`src/rtl/atm_pkg.sv`:
```
// Shared codes, widths and state encoding for the ATM session controller.
package atm_pkg;

  localparam int unsigned ACCT_W    = 4;
  localparam int unsigned PIN_W     = 16;
  localparam int unsigned AMT_W     = 10;
  localparam int unsigned SEL_W     = 2;
  localparam int unsigned RES_W     = 2;
  localparam int unsigned NUM_ACCTS = 16;

  typedef enum logic [SEL_W-1:0] {
    SEL_INVENTORY = 2'b00,
    SEL_WITHDRAW  = 2'b01,
    SEL_TRANSFER  = 2'b10,
    SEL_EXIT      = 2'b11
  } op_sel_e;

  localparam logic [RES_W-1:0] RES_FAIL = 2'b00;
  localparam logic [RES_W-1:0] RES_OK   = 2'b01;

  typedef enum logic [2:0] {
    ST_IDLE,
    ST_PIN_WAIT,
    ST_MENU,
    ST_ISSUE,
    ST_WAIT_RSP,
    ST_REPORT,
    ST_EJECT
  } state_e;

endpackage

```
`src/rtl/atm_pin_rom.sv`:
```
// Combinational PIN table: account n holds the BCD digits of 1000+n.
module atm_pin_rom
  import atm_pkg::*;
(
  input  logic [ACCT_W-1:0] acct,
  output logic [PIN_W-1:0]  pin
);

  always_comb begin
    if (acct < 4'd10) begin
      pin = {4'h1, 4'h0, 4'h0, acct};
    end else begin
      pin = {4'h1, 4'h0, 4'h1, acct - 4'd10};
    end
  end

endmodule

```
`src/rtl/atm_session_ctrl.sv`:
```
// ATM session controller: card/PIN admission, menu operations, downstream
// request/response handshake, idle timeout and sticky per-account lockout.
module atm_session_ctrl
  import atm_pkg::*;
#(
  parameter int unsigned MAX_TRIES      = 3,
  parameter int unsigned TIMEOUT_CYCLES = 1000
) (
  input  logic              clk,
  input  logic              rst,
  input  logic              card_valid,
  input  logic [ACCT_W-1:0] card_acct,
  input  logic              pin_valid,
  input  logic [PIN_W-1:0]  pin_code,
  input  logic              op_valid,
  output logic              op_ready,
  input  logic [SEL_W-1:0]  op_sel,
  input  logic [ACCT_W-1:0] op_dest,
  input  logic [AMT_W-1:0]  op_amount,
  output logic              req_valid,
  input  logic              req_ready,
  output logic [SEL_W-1:0]  req_select,
  output logic [ACCT_W-1:0] req_origin,
  output logic [ACCT_W-1:0] req_purpose,
  output logic [AMT_W-1:0]  req_amount,
  input  logic              rsp_valid,
  input  logic [RES_W-1:0]  rsp_result,
  input  logic [AMT_W-1:0]  rsp_inventory,
  output logic              done_valid,
  output logic [RES_W-1:0]  done_result,
  output logic [AMT_W-1:0]  done_inventory,
  output logic              session_active,
  output logic              eject
);

  localparam int unsigned CNT_W =
    ($clog2(TIMEOUT_CYCLES + 1) > 10) ? $clog2(TIMEOUT_CYCLES + 1) : 10;
  localparam int unsigned TRY_W =
    ($clog2(MAX_TRIES + 1) > 1) ? $clog2(MAX_TRIES + 1) : 1;
  localparam logic [CNT_W-1:0] TIMEOUT_LAST = CNT_W'(TIMEOUT_CYCLES - 1);
  localparam logic [TRY_W-1:0] TRY_LAST     = TRY_W'(MAX_TRIES - 1);

  state_e                 state_q, state_d;
  logic [ACCT_W-1:0]      acct_q, acct_d;
  logic [TRY_W-1:0]       tries_q, tries_d;
  logic [CNT_W-1:0]       idle_cnt_q, idle_cnt_d;
  logic [NUM_ACCTS-1:0]   lock_q, lock_d;
  op_sel_e                sel_q, sel_d;
  logic [ACCT_W-1:0]      dest_q, dest_d;
  logic [AMT_W-1:0]       amount_q, amount_d;
  logic [RES_W-1:0]       done_result_q, done_result_d;
  logic [AMT_W-1:0]       done_inventory_q, done_inventory_d;
  logic [PIN_W-1:0]       rom_pin;
  op_sel_e                op_sel_in;

  atm_pin_rom u_pin_rom (
    .acct (acct_q),
    .pin  (rom_pin)
  );

  assign op_sel_in = op_sel_e'(op_sel);

  always_ff @(posedge clk or posedge rst) begin
    if (rst) begin
      state_q          <= ST_IDLE;
      acct_q           <= '0;
      tries_q          <= '0;
      idle_cnt_q       <= '0;
      lock_q           <= '0;
      sel_q            <= SEL_INVENTORY;
      dest_q           <= '0;
      amount_q         <= '0;
      done_result_q    <= '0;
      done_inventory_q <= '0;
    end else begin
      state_q          <= state_d;
      acct_q           <= acct_d;
      tries_q          <= tries_d;
      idle_cnt_q       <= idle_cnt_d;
      lock_q           <= lock_d;
      sel_q            <= sel_d;
      dest_q           <= dest_d;
      amount_q         <= amount_d;
      done_result_q    <= done_result_d;
      done_inventory_q <= done_inventory_d;
    end
  end

  always_comb begin
    state_d          = state_q;
    acct_d           = acct_q;
    tries_d          = tries_q;
    idle_cnt_d       = idle_cnt_q;
    lock_d           = lock_q;
    sel_d            = sel_q;
    dest_d           = dest_q;
    amount_d         = amount_q;
    done_result_d    = done_result_q;
    done_inventory_d = done_inventory_q;

    case (state_q)
      ST_IDLE: begin
        if (card_valid) begin
          acct_d = card_acct;
          if (lock_q[card_acct]) begin
            state_d          = ST_EJECT;
            done_result_d    = RES_FAIL;
            done_inventory_d = '0;
          end else begin
            state_d = ST_PIN_WAIT;
            tries_d = '0;
          end
        end
      end

      ST_PIN_WAIT: begin
        if (pin_valid) begin
          idle_cnt_d = '0;
          if (pin_code == rom_pin) begin
            state_d = ST_MENU;
          end else if (tries_q >= TRY_LAST) begin
            lock_d[acct_q]   = 1'b1;
            state_d          = ST_EJECT;
            done_result_d    = RES_FAIL;
            done_inventory_d = '0;
          end else begin
            tries_d = tries_q + TRY_W'(1);
          end
        end else if (idle_cnt_q == TIMEOUT_LAST) begin
          state_d          = ST_EJECT;
          done_result_d    = RES_FAIL;
          done_inventory_d = '0;
        end else begin
          idle_cnt_d = idle_cnt_q + CNT_W'(1);
        end
      end

      ST_MENU: begin
        if (op_valid) begin
          idle_cnt_d = '0;
          sel_d      = op_sel_in;
          dest_d     = op_dest;
          amount_d   = op_amount;
          if (op_sel_in == SEL_EXIT) begin
            state_d          = ST_EJECT;
            done_result_d    = RES_OK;
            done_inventory_d = '0;
          end else if ((op_sel_in != SEL_INVENTORY && op_amount == '0) ||
                       (op_sel_in == SEL_TRANSFER && op_dest == acct_q)) begin
            // Rejected locally; the core never sees it.
            state_d          = ST_REPORT;
            done_result_d    = RES_FAIL;
            done_inventory_d = '0;
          end else begin
            state_d = ST_ISSUE;
          end
        end else if (idle_cnt_q == TIMEOUT_LAST) begin
          state_d          = ST_EJECT;
          done_result_d    = RES_FAIL;
          done_inventory_d = '0;
        end else begin
          idle_cnt_d = idle_cnt_q + CNT_W'(1);
        end
      end

      ST_ISSUE: begin
        if (req_ready) begin
          state_d = ST_WAIT_RSP;
        end
      end

      ST_WAIT_RSP: begin
        if (rsp_valid) begin
          state_d          = ST_REPORT;
          done_result_d    = rsp_result;
          done_inventory_d = rsp_inventory;
        end
      end

      ST_REPORT: state_d = ST_MENU;
      ST_EJECT:  state_d = ST_IDLE;
      default:   state_d = ST_IDLE;
    endcase

    if (state_d != state_q) begin
      idle_cnt_d = '0;
    end
  end

  // Every route into EJECT carries an outcome, so done_valid covers both.
  assign op_ready       = (state_q == ST_MENU);
  assign req_valid      = (state_q == ST_ISSUE);
  assign req_select     = sel_q;
  assign req_origin     = acct_q;
  assign req_purpose    = (sel_q == SEL_TRANSFER) ? dest_q : acct_q;
  assign req_amount     = (sel_q == SEL_INVENTORY) ? '0 : amount_q;
  assign done_valid     = (state_q == ST_REPORT) || (state_q == ST_EJECT);
  assign done_result    = done_result_q;
  assign done_inventory = done_inventory_q;
  assign eject          = (state_q == ST_EJECT);
  assign session_active = (state_q != ST_IDLE) && (state_q != ST_EJECT);

endmodule

```
`config.mk`:
```
export PLATFORM = asap7
export DESIGN_NAME = atm_session_ctrl
export DESIGN_NICKNAME = d
export VERILOG_FILES = /design/src/rtl/atm_pkg.sv /design/src/rtl/atm_pin_rom.sv /design/src/rtl/atm_session_ctrl.sv
export SDC_FILE = /design/constraint.sdc
export NUM_CORES = 1
export LEC_CHECK = 0
export BUFFER_PORTS_ARGS = -buffer_cell BUFx2_ASAP7_75t_R
export CELL_PAD_IN_SITES_DETAIL_PLACEMENT = 0
export CELL_PAD_IN_SITES_GLOBAL_PLACEMENT = 1
export CORE_MARGIN = 1
export CORE_UTILIZATION = 33
export CORNER = BC
export CTS_BUF_LIST = BUFx4_ASAP7_75t_R BUFx8_ASAP7_75t_R
export DETAILED_ROUTE_END_ITERATION = 16
export GPL_TIMING_DRIVEN = 0
export PLACE_DENSITY_LB_ADDON = 0.3
export SYNTH_ARGS = -nofsm -noshare
export SYNTH_HDL_FRONTEND = slang
export SYNTH_SLANG_ARGS = --single-unit
export TNS_END_PERCENT = 50
```
`constraint.sdc`:
```
# times in ps, capacitances in fF
create_clock -name clk -period 235 [get_ports clk]
set_input_delay 47 -clock clk [delete_from_list [all_inputs] [get_ports clk]]
set_output_delay 47 -clock clk [all_outputs]
set_load 10 [all_outputs]
```
==> impl_metrics.toml, run 1 <==
[floorplan]
rows = 47
dieArea_um2 = 222
initial_core_util_pct = 33.7
die_h_um = 14.9
ioPinCount = 92
core_area_um2 = 163
chipWidth_um = 14.9

[routing]
first_pass_iters = 4
drtAntennaViolNets = 0
drtIter0Drc = 86
vias = 4418
wl_mm = 1.33
post_drt_wl_per_cell_um = 1.92
via_per_inst = 6.39
drc_errors = 0

[clocking]
clock_path_buffers = 2
cts_tree = "done"
clk_latency_ps = 47
root_buffer = "BUFx4"
ctsHoldBuffers = 0
cts.sinks = 63
htree_levels = 3
clkSlewWorstSetupHoldPaths_ps = 17
cts-buffers-inserted = 9

[global_routing]
grt_first_pass_wirelength_mm = 2.09
track_usage_pct = 7.32
grt_pass1_vias = 4287
grt_max_degree = 41
grt_overflow = 0

[worst_setup_path]
start_kind = "register"
crit_path_start = "req_origin[2]"
r2r-start = "req_origin[2]"
r2r_cells = 10
reg2reg_slack_ps = -10
critPathKind = "reg2reg"
worst_setup_path_end_kind = "register"
required_ps = 269
worstReg2RegEnd = "done_inventory[7]"
critPathArrivalTime_ps = 279
crit_fanout = 6

[logic_synthesis]
synthXorXnorAreaFrac_pct = 3.92
ys.flop_type = "DFFASRHQNx1"
synth.most_common_cell = "DFFASRHQNx1"
synth_top_cells_by_area = "DFFASRHQNx1, OA21x2, AO21x1"
synth_compound_area_share_pct = 20.9
ys_ff_latch = 63
synth_comb_area_leader = "simple AND/OR/NAND/NOR gates"
synthAdderAreaFrac_pct = 0
seq_area_frac_synth_pct = 43.4
synth_cells = 394
synthTopCellsByCount = "DFFASRHQNx1, INVx1, AO21x1"
avgSynthCellArea_um2 = 0.140
yosysUniqueCellTypes = 45
synth-simple-area-share_pct = 23.0
synth_warnings = 1
synth_top_area_share_pct = 43.4
syn_area_um2 = 55.0
post-synth-top-area-cell = "DFFASRHQNx1"
ys_async_sr_fraction_pct = 100

[sta]
fmax_mhz = 4080
setup_tns_ps = -145
maxSlewViolCount = 0
hold_viol = 0
fin_crit_ps = 245
tightest_slew_ps = 84.8
finalSetupViolCount = 20
relSlewSlack_pct = 73.5
rsz0062_at_grt = "yes"
finClkSkew_ps = 3.10
period_share_pct = 104
worst_slack_ps = -10.0

[outcome]
violations = "negative setup slack"
outcome = "finished, violations left"

[cells_and_area]
diodes = 0
finalNonFillerCells = 691
syn_to_final_growth_pct = 32.7
nets = 647
drive_gt1_share_pct = 44.2

[power]
design_power_total_mw = 2.64
p_per_area_mw_per_mm2 = 36200
leakagePower_nw = 40.4
ir_drop_v = 0.00708

[hold_path]
min_delay_worst_endpoint = "done_inventory[4]"
hold_path.class = "in2reg"
hold_depth = 2
hp-start = "rsp_inventory[4]"

[place]
hpwl_um = 962
dpl.cell_count = 640
io_buffers = 89
gp_congestion = 0.588

[job]
maxCapViolCount = 0
## repair_timing
action / CTS / global route
hold endpoints to repair: 0 / 0
setup endpoints to repair: 36 / 39
resized for setup: 12 / 8
cloned: 2 / 0
setup buffers: 27 / 8
pin swaps: 20 / 19
## state kept, by name, summed over array words and instances, names as in the netlist
register        count
lock_q             16
amount_q           10
done_inventory     10
idle_cnt_q         10
dest_q              4
req_origin          4
state_q             3
done_result         2
req_select          2
tries_q             2
## kinds of logic after synthesis
kind of cell              after synthesis
other                                   1
DFF                                    63
and+or+nand+nor                       134
AOI/OAI and AO/OA                     106
buffers and inverters                  77
xor gates and xnor gates               13
## how the worst max path moves through the flow
stage                                    to  depth (start not counted)
final                     done_inventory[7]                         10
after global routing      done_inventory[0]                         10
after CTS                 done_inventory[9]                         10
after detailed placement      idle_cnt_q[3]                         10
after global placement        idle_cnt_q[1]                         10
after floorplan               idle_cnt_q[1]                         11
## worst max-delay path: stages (launching register included)
cell and delay [ps]:
DFFASRHQNx1 44, BUFx6f 19, BUFx6f 14, OR3x1 20, OA21x2 14, XOR2x2 31
AND2x4 16, AOI211x1 19, OAI21x1 14, BUFx3 18, AO32x1 19
## where the power goes
group          total, mW  switching [mW]  leakage, nW  internal [mW]
sequential         0.580          0.0708         7.00          0.509
combinational       1.76            1.06         32.2          0.698
clock              0.304           0.164         1.25          0.140
total               2.64            1.29         40.4           1.35
## through the flow
step	setup WS, ps	util [%]	hold WS, ps	area, um^2
after floorplan	-10.3	-	35.7	58.3
after global placement	-33.6	41.4	37.1	67.5
after detailed placement	-34.1	41.6	37.7	67.8
after CTS	-8.33	44.2	12.0	72.2
after global routing	-17.8	44.8	10.0	73.0
final	-10.0	44.8	13.4	73.0
## routing by layer
layer	up-vias	routed length [um]	track usage, %
M7	-	0	0
M3	272	641	14.4
M2	2411	504	15.8
M4	64	105	2.61
M6	0	0	0
M5	0	74	3.14
M1	1671	-	-
## cell type report
cell class	instances	area [um^2]
repair buffers	126	10.1
multi-input cells	254	26.9
inverters	57	2.83
clock inverters	5	0.379
plain buffers	18	2.16
fillers	852	90.1
tie cells	63	2.76
well taps	94	2.74
flip-flops and latches	63	23.9
clock buffers	11	1.27
## cells in the final DEF (no fill, tap or decap), drive strengths merged
master,n
OR2,1
AO21,32
BUF,155
AOI21,6
NAND2,28
OAI22,2
AND2,24
OR3,16
DFFASRHQN,63
TIEHI,63
OA21,30
AOI211,3
OA211,3
OA22,2
AOI22,1
INV,62
AO221,3
AND3,21
AO22,3
AO32,13
AO222,1
AND4,8
NOR3,2
XOR2,7
OAI21,8
NOR2,22
OR4,9
XNOR2,6
NAND3,1
OR5,2
(Power assumes the default switching activity.)
==> run 2: changes to the inputs <==
- CORE_UTILIZATION: 33 -> 41
- PLACE_DENSITY: default -> 0.84
- PLACE_DENSITY_LB_ADDON: 0.3 -> default
==> run 2 against run 1 <==
Net effect:
- the flow still finishes with violations (negative setup slack)
- critical endpoint is now done_inventory[0]
- clock skew down 0.55 ps
- final cell count decreased by 3.3%
- setup slack worse by 1.0 ps
- via count shrank 1.9%
- total power is 0.93% lower
- clock-buffer cell count stayed put
- highest routed layer unchanged
- first-iteration DRC count increased by 23%
- maximum frequency down 0.42%
- register-to-register slack about the same
==> impl_metrics.toml, run 2 (synthesized netlist as in run 1, its figures left out) <==
[cells_and_area]
syn_to_final_growth_pct = 30.9
drive_gt1_share_pct = 41.8
mostFrequentLayoutCells = "BUFx2, DFFASRHQNx1, TIEHIx1, INVx1, AO21x1"
layout_commonest_cell = "BUFx2"
multi_input_area_um2 = 26.7
final_area_um2 = 72.0
largest_register_ffs = 16
fillers = 731
top_register = "lock_q"
final-seq-area_um2 = 23.9
diodes = 0
nets = 637

[clocking]
clkSlewWorstSetupHoldPaths_ps = 15
cts.sinks = 63
clock_path_buffers = 2
clk_latency_ps = 46
cts-buffers-inserted = 9
root_buffer = "BUFx4"
ctsHoldBuffers = 0
htree_levels = 3
cts_tree = "done"

[outcome]
outcome = "finished, violations left"
violations = "negative setup slack"

[worst_setup_path]
start_kind = "register"
crit_cells = 10
crit_fanout = 7
reg2reg_slack_ps = -11
crit_path_start = "req_origin[1]"
r2r-start = "req_origin[1]"
path_common_cell = "BUFx3"
path_cells = "BUFx6f > XNOR2x1 > OR3x1 > OA21x2 > BUFx3 > AO222x2 > AOI211x1 > OAI21x1 > BUFx3 > AO32x1"
crit_buf_inv = 3
critPathArrivalTime_ps = 287
worstReg2RegEnd = "done_inventory[0]"
crit_path_max_incr_delay_ps = 43
worst_setup_path_end_kind = "register"
crit_path_top_delay_cell = "DFFASRHQNx1"
critPathTopFamily = "compound AO/OA/AOI/OAI gates"
r2r_cells = 10
crit_end = "done_inventory[0]"
critPathKind = "reg2reg"
required_ps = 276

[sta]
period_share_pct = 105
relSlewSlack_pct = 71.5
worst_slack_ps = -11.0
finalSetupViolCount = 21
tightest_slew_ps = 91.0
hold_viol = 0
maxSlewViolCount = 0
finClkSkew_ps = 2.54
fmax_mhz = 4060
setup_tns_ps = -179
rsz0062_at_grt = "yes"
fin_crit_ps = 246

[place]
gp_congestion = 0.554
place_area_um2 = 67.5
hpwl_um = 933
io_buffers = 89

[floorplan]
core_area_um2 = 131
chipWidth_um = 13.6
die_h_um = 13.6
initial_core_util_pct = 42.0
dieArea_um2 = 184
ioPinCount = 92
rows = 42

[job]
maxCapViolCount = 0

[global_routing]
grt_first_pass_wirelength_mm = 1.99
grt_overflow = 0
grt_max_degree = 39
grt_pass1_vias = 4124
track_usage_pct = 8.63

[routing]
first_pass_iters = 3
via_per_inst = 6.49
vias = 4334
post_drt_wl_per_cell_um = 1.88
drtIter0Drc = 106
drc_errors = 0
drtAntennaViolNets = 0
wl_mm = 1.26

[power]
p_per_area_mw_per_mm2 = 36300
leakagePower_nw = 39.7
ir_drop_v = 0.00788
design_power_total_mw = 2.62

[hold_path]
hold_path.class = "in2reg"
run 2: cell types whose count changed in the layout (fill, tap and decap cells not counted), moves of 3 or more:
cell / before / now
BUFx3: 39 / 28
BUFx2: 92 / 82
BUFx6f: 10 / 18
AND3x1: 11 / 15
AND3x2: 10 / 6
BUFx4f: 1 / 4
run 2: cell type report:
type | count | share of cell area [%]
Tap cell | 84 | 3.40
Tie cell | 63 | 3.83
Sequential cell | 63 | 33.2
Clock buffer | 11 | 1.66
Inverter | 57 | 3.91
Multi-Input combinational cell | 254 | 37.1
Clock inverter | 2 | 0.162
Timing Repair Buffer | 116 | 13.7
Buffer | 18 | 3.06
run 2: through the flow:
step	worst slack, ps	hold WS [ps]	std cells	util (%)
6_report	-11.0	15.2	668	55.0
5_1_grt	-16.9	12.7	668	55.0
4_1_cts	-11.3	13.8	660	53.9
3_5_place_dp	-35.7	37.1	630	51.5
3_3_place_gp	-35.4	37.0	629	51.3
2_1_floorplan	-10.3	35.7	456	-
run 2: timing repair:
action,CTS,global route
pin swaps,24,24
endpoints found under the setup margin,34,36
setup buffers,17,8
gates resized for setup,19,22
cloned,2,0
hold endpoints to repair,0,0
run 2: worst min path at each step:
| stage | start | end | slack, ps | depth (start not counted) |
|---|---|---|---|---|
| final | op_amount[5] | amount_q[5] | 15 | 2 |
| after floorplan | lock_q[12] | lock_q[12] | 36 | 1 |
| after global routing | rsp_inventory[0] | done_inventory[0] | 13 | 2 |
| after CTS | op_amount[5] | amount_q[5] | 14 | 2 |
| after global placement | lock_q[12] | lock_q[12] | 37 | 1 |
| after detailed placement | lock_q[12] | lock_q[12] | 37 | 1 |
run 2: layer usage:
metal / vias up / GRT usage (%) / wire, um
M2: 2359 / 20.3 / 497
M6: 0 / 0 / 0
M4: 37 / 3.25 / 155
M5: 0 / 2.82 / 34
M3: 291 / 16.1 / 571
M1: 1647 / - / -
M7: - / 0 / 0
run 2: power by group:
part	switching (mW)	total [mW]	internal [mW]
logic	1.05	1.77	0.722
clock network	0.135	0.258	0.123
registers	0.0766	0.587	0.510
==> run 3: changes to the inputs <==
- CORE_UTILIZATION: 41 -> 37
- PLACE_DENSITY: 0.84 -> 0.78
==> run 3 against run 2 <==
Net effect:
- the run still ends with negative setup slack unresolved
- combinational power hardly changed
- clock power is 7% higher
- setup slack better by 1.4 ps
==> impl_metrics.toml, run 3 (synthesized netlist as in run 1, its figures left out) <==
[outcome]
outcome = "finished, violations left"
violations = "negative setup slack"

[sta]
rsz0062_at_grt = "yes"
finalSetupViolCount = 23
tightest_slew_ps = 94.4
finClkSkew_ps = 2.90
relSlewSlack_pct = 70.5
worst_slack_ps = -9.65
maxSlewViolCount = 0
period_share_pct = 104
fmax_mhz = 4090
setup_tns_ps = -115
fin_crit_ps = 245
hold_viol = 0

[clocking]
clk_latency_ps = 47
htree_levels = 3
ctsHoldBuffers = 0
root_buffer = "BUFx4"
cts_tree = "done"
cts-buffers-inserted = 9
clock_path_buffers = 2
clkSlewWorstSetupHoldPaths_ps = 18
cts.sinks = 63

[floorplan]
rows = 44
die_h_um = 14.2
dieArea_um2 = 201
initial_core_util_pct = 38.1
core_area_um2 = 144
ioPinCount = 92
chipWidth_um = 14.2

[place]
gp_congestion = 0.550
pre_cts_ws_ps = -34.0
dpl.cell_count = 634
io_buffers = 89
hpwl_um = 936

[worst_setup_path]
crit_path_top_delay_cell = "DFFASRHQNx1"
start_kind = "register"
critPathTopFamily = "compound AO/OA/AOI/OAI gates"
crit_buf_inv = 1
r2r-start = "req_origin[3]"
reg2reg_slack_ps = -10
critPathKind = "reg2reg"
path_common_cell = "OA21x2"
path_cells = "BUFx6f > XNOR2x1 > OR3x1 > OA21x2 > OA21x2 > AOI211x1 > OA211x2 > OA22x2 > AND4x2"
worst_setup_path_end_kind = "register"
crit_fanout = 5
r2r_cells = 9
crit_path_max_incr_delay_ps = 44
worstReg2RegEnd = "idle_cnt_q[8]"
critPathArrivalTime_ps = 278
required_ps = 268

[routing]
drtAntennaViolNets = 0
via_per_inst = 6.51
vias = 4461
drtIter0Drc = 147
first_pass_iters = 4
wl_m4_um = 138
post_drt_wl_per_cell_um = 1.86
drc_errors = 0
wl_m3_um = 607
drt-m2-wl_um = 481
wl_mm = 1.27

[global_routing]
grt_first_pass_wirelength_mm = 2.02
track_usage_pct = 8.08
grt_overflow = 0
grt_pass1_vias = 4134
grt_max_degree = 38

[power]
design_power_total_mw = 2.62
ir_drop_v = 0.00759
p_per_area_mw_per_mm2 = 36000
leakagePower_nw = 40.6

[cells_and_area]
largest_register_ffs = 16
nets = 647
top_register = "lock_q"
syn_to_final_growth_pct = 32.2
diodes = 0
mostFrequentLayoutCells = "BUFx2, DFFASRHQNx1, TIEHIx1, BUFx3, INVx1"
finalNonFillerCells = 685
drive_gt1_share_pct = 43.7
layout_commonest_cell = "BUFx2"

[hold_path]
min_delay_worst_endpoint = "done_inventory[9]"
hp-start = "rsp_inventory[9]"
hold_path.class = "in2reg"
hold_depth = 2

[job]
maxCapViolCount = 0
[run 3: cell count changes in the layout (fill, tap and decap cells not counted), moves of 2 or more]
cell / previous run / this run
INVx3: 1 / 5
BUFx2: 82 / 79
BUFx3: 28 / 52
BUFx6f: 18 / 8
INVx1: 52 / 48
INVx5: 0 / 2
INVx2: 3 / 5
[run 3: what timing repair did]
action,4_1_cts,5_1_grt
pin swaps,26,9
endpoints found under the setup margin,36,37
gates resized for setup,8,22
setup buffers,26,9
gates cloned,2,0
[run 3: how the worst max path moves through the flow]
stage	start	to	slack [ps]	cells past startpoint
CTS	req_origin[1]	idle_cnt_q[5]	-8	9
global route	idle_cnt_q[9]	idle_cnt_q[1]	-15	8
detailed placement	pin_code[8]	done_inventory[0]	-34	11
floorplan	req_origin[1]	idle_cnt_q[1]	-10	11
global placement	pin_code[8]	done_inventory[4]	-34	11
finish	req_origin[3]	idle_cnt_q[8]	-10	9
[run 3: per-stage QoR]
step	utilization, %	area [um^2]	hold WS [ps]
after floorplan	-	58.3	35.7
after global placement	46.6	67.3	36.9
after detailed placement	46.9	67.7	37.3
after CTS	49.6	71.6	11.3
after global routing	50.4	72.7	9.36
final	50.4	72.7	12.2
[run 3: area by class of cell]
| cell class | count | area (um^2) |
|---|---|---|
| Tap cell | 88 | 2.57 |
| Tie cell | 63 | 2.76 |
| Fill cell | 777 | 71.6 |
| Timing Repair Buffer | 126 | 10.3 |
| Buffer | 18 | 2.13 |
| Clock buffer | 9 | 0.919 |
| Clock inverter | 7 | 0.583 |
| Sequential cell | 63 | 23.9 |
| Multi-Input combinational cell | 254 | 26.8 |
| Inverter | 57 | 2.87 |
[run 3: report_power, final]
part	switching [mW]	leakage, nW	total [mW]	internal [mW]
sequential	0.0724	7.00	0.581	0.509
combinational	1.06	32.5	1.76	0.708
clock	0.167	1.11	0.276	0.109
total	1.30	40.6	2.62	1.33
[run 3: per-layer routing]
| metal | GRT usage (%) | vias to the layer above | part of all wire [%] |
|---|---|---|---|
| M1 | - | 1668 | - |
| M4 | 3.55 | 53 | 11 |
| M2 | 18.0 | 2436 | 38 |
| M3 | 15.4 | 304 | 48 |
| M6 | 0 | 0 | 0 |
| M7 | 0 | - | 0 |
| M5 | 2.82 | 0 | 3.6 |
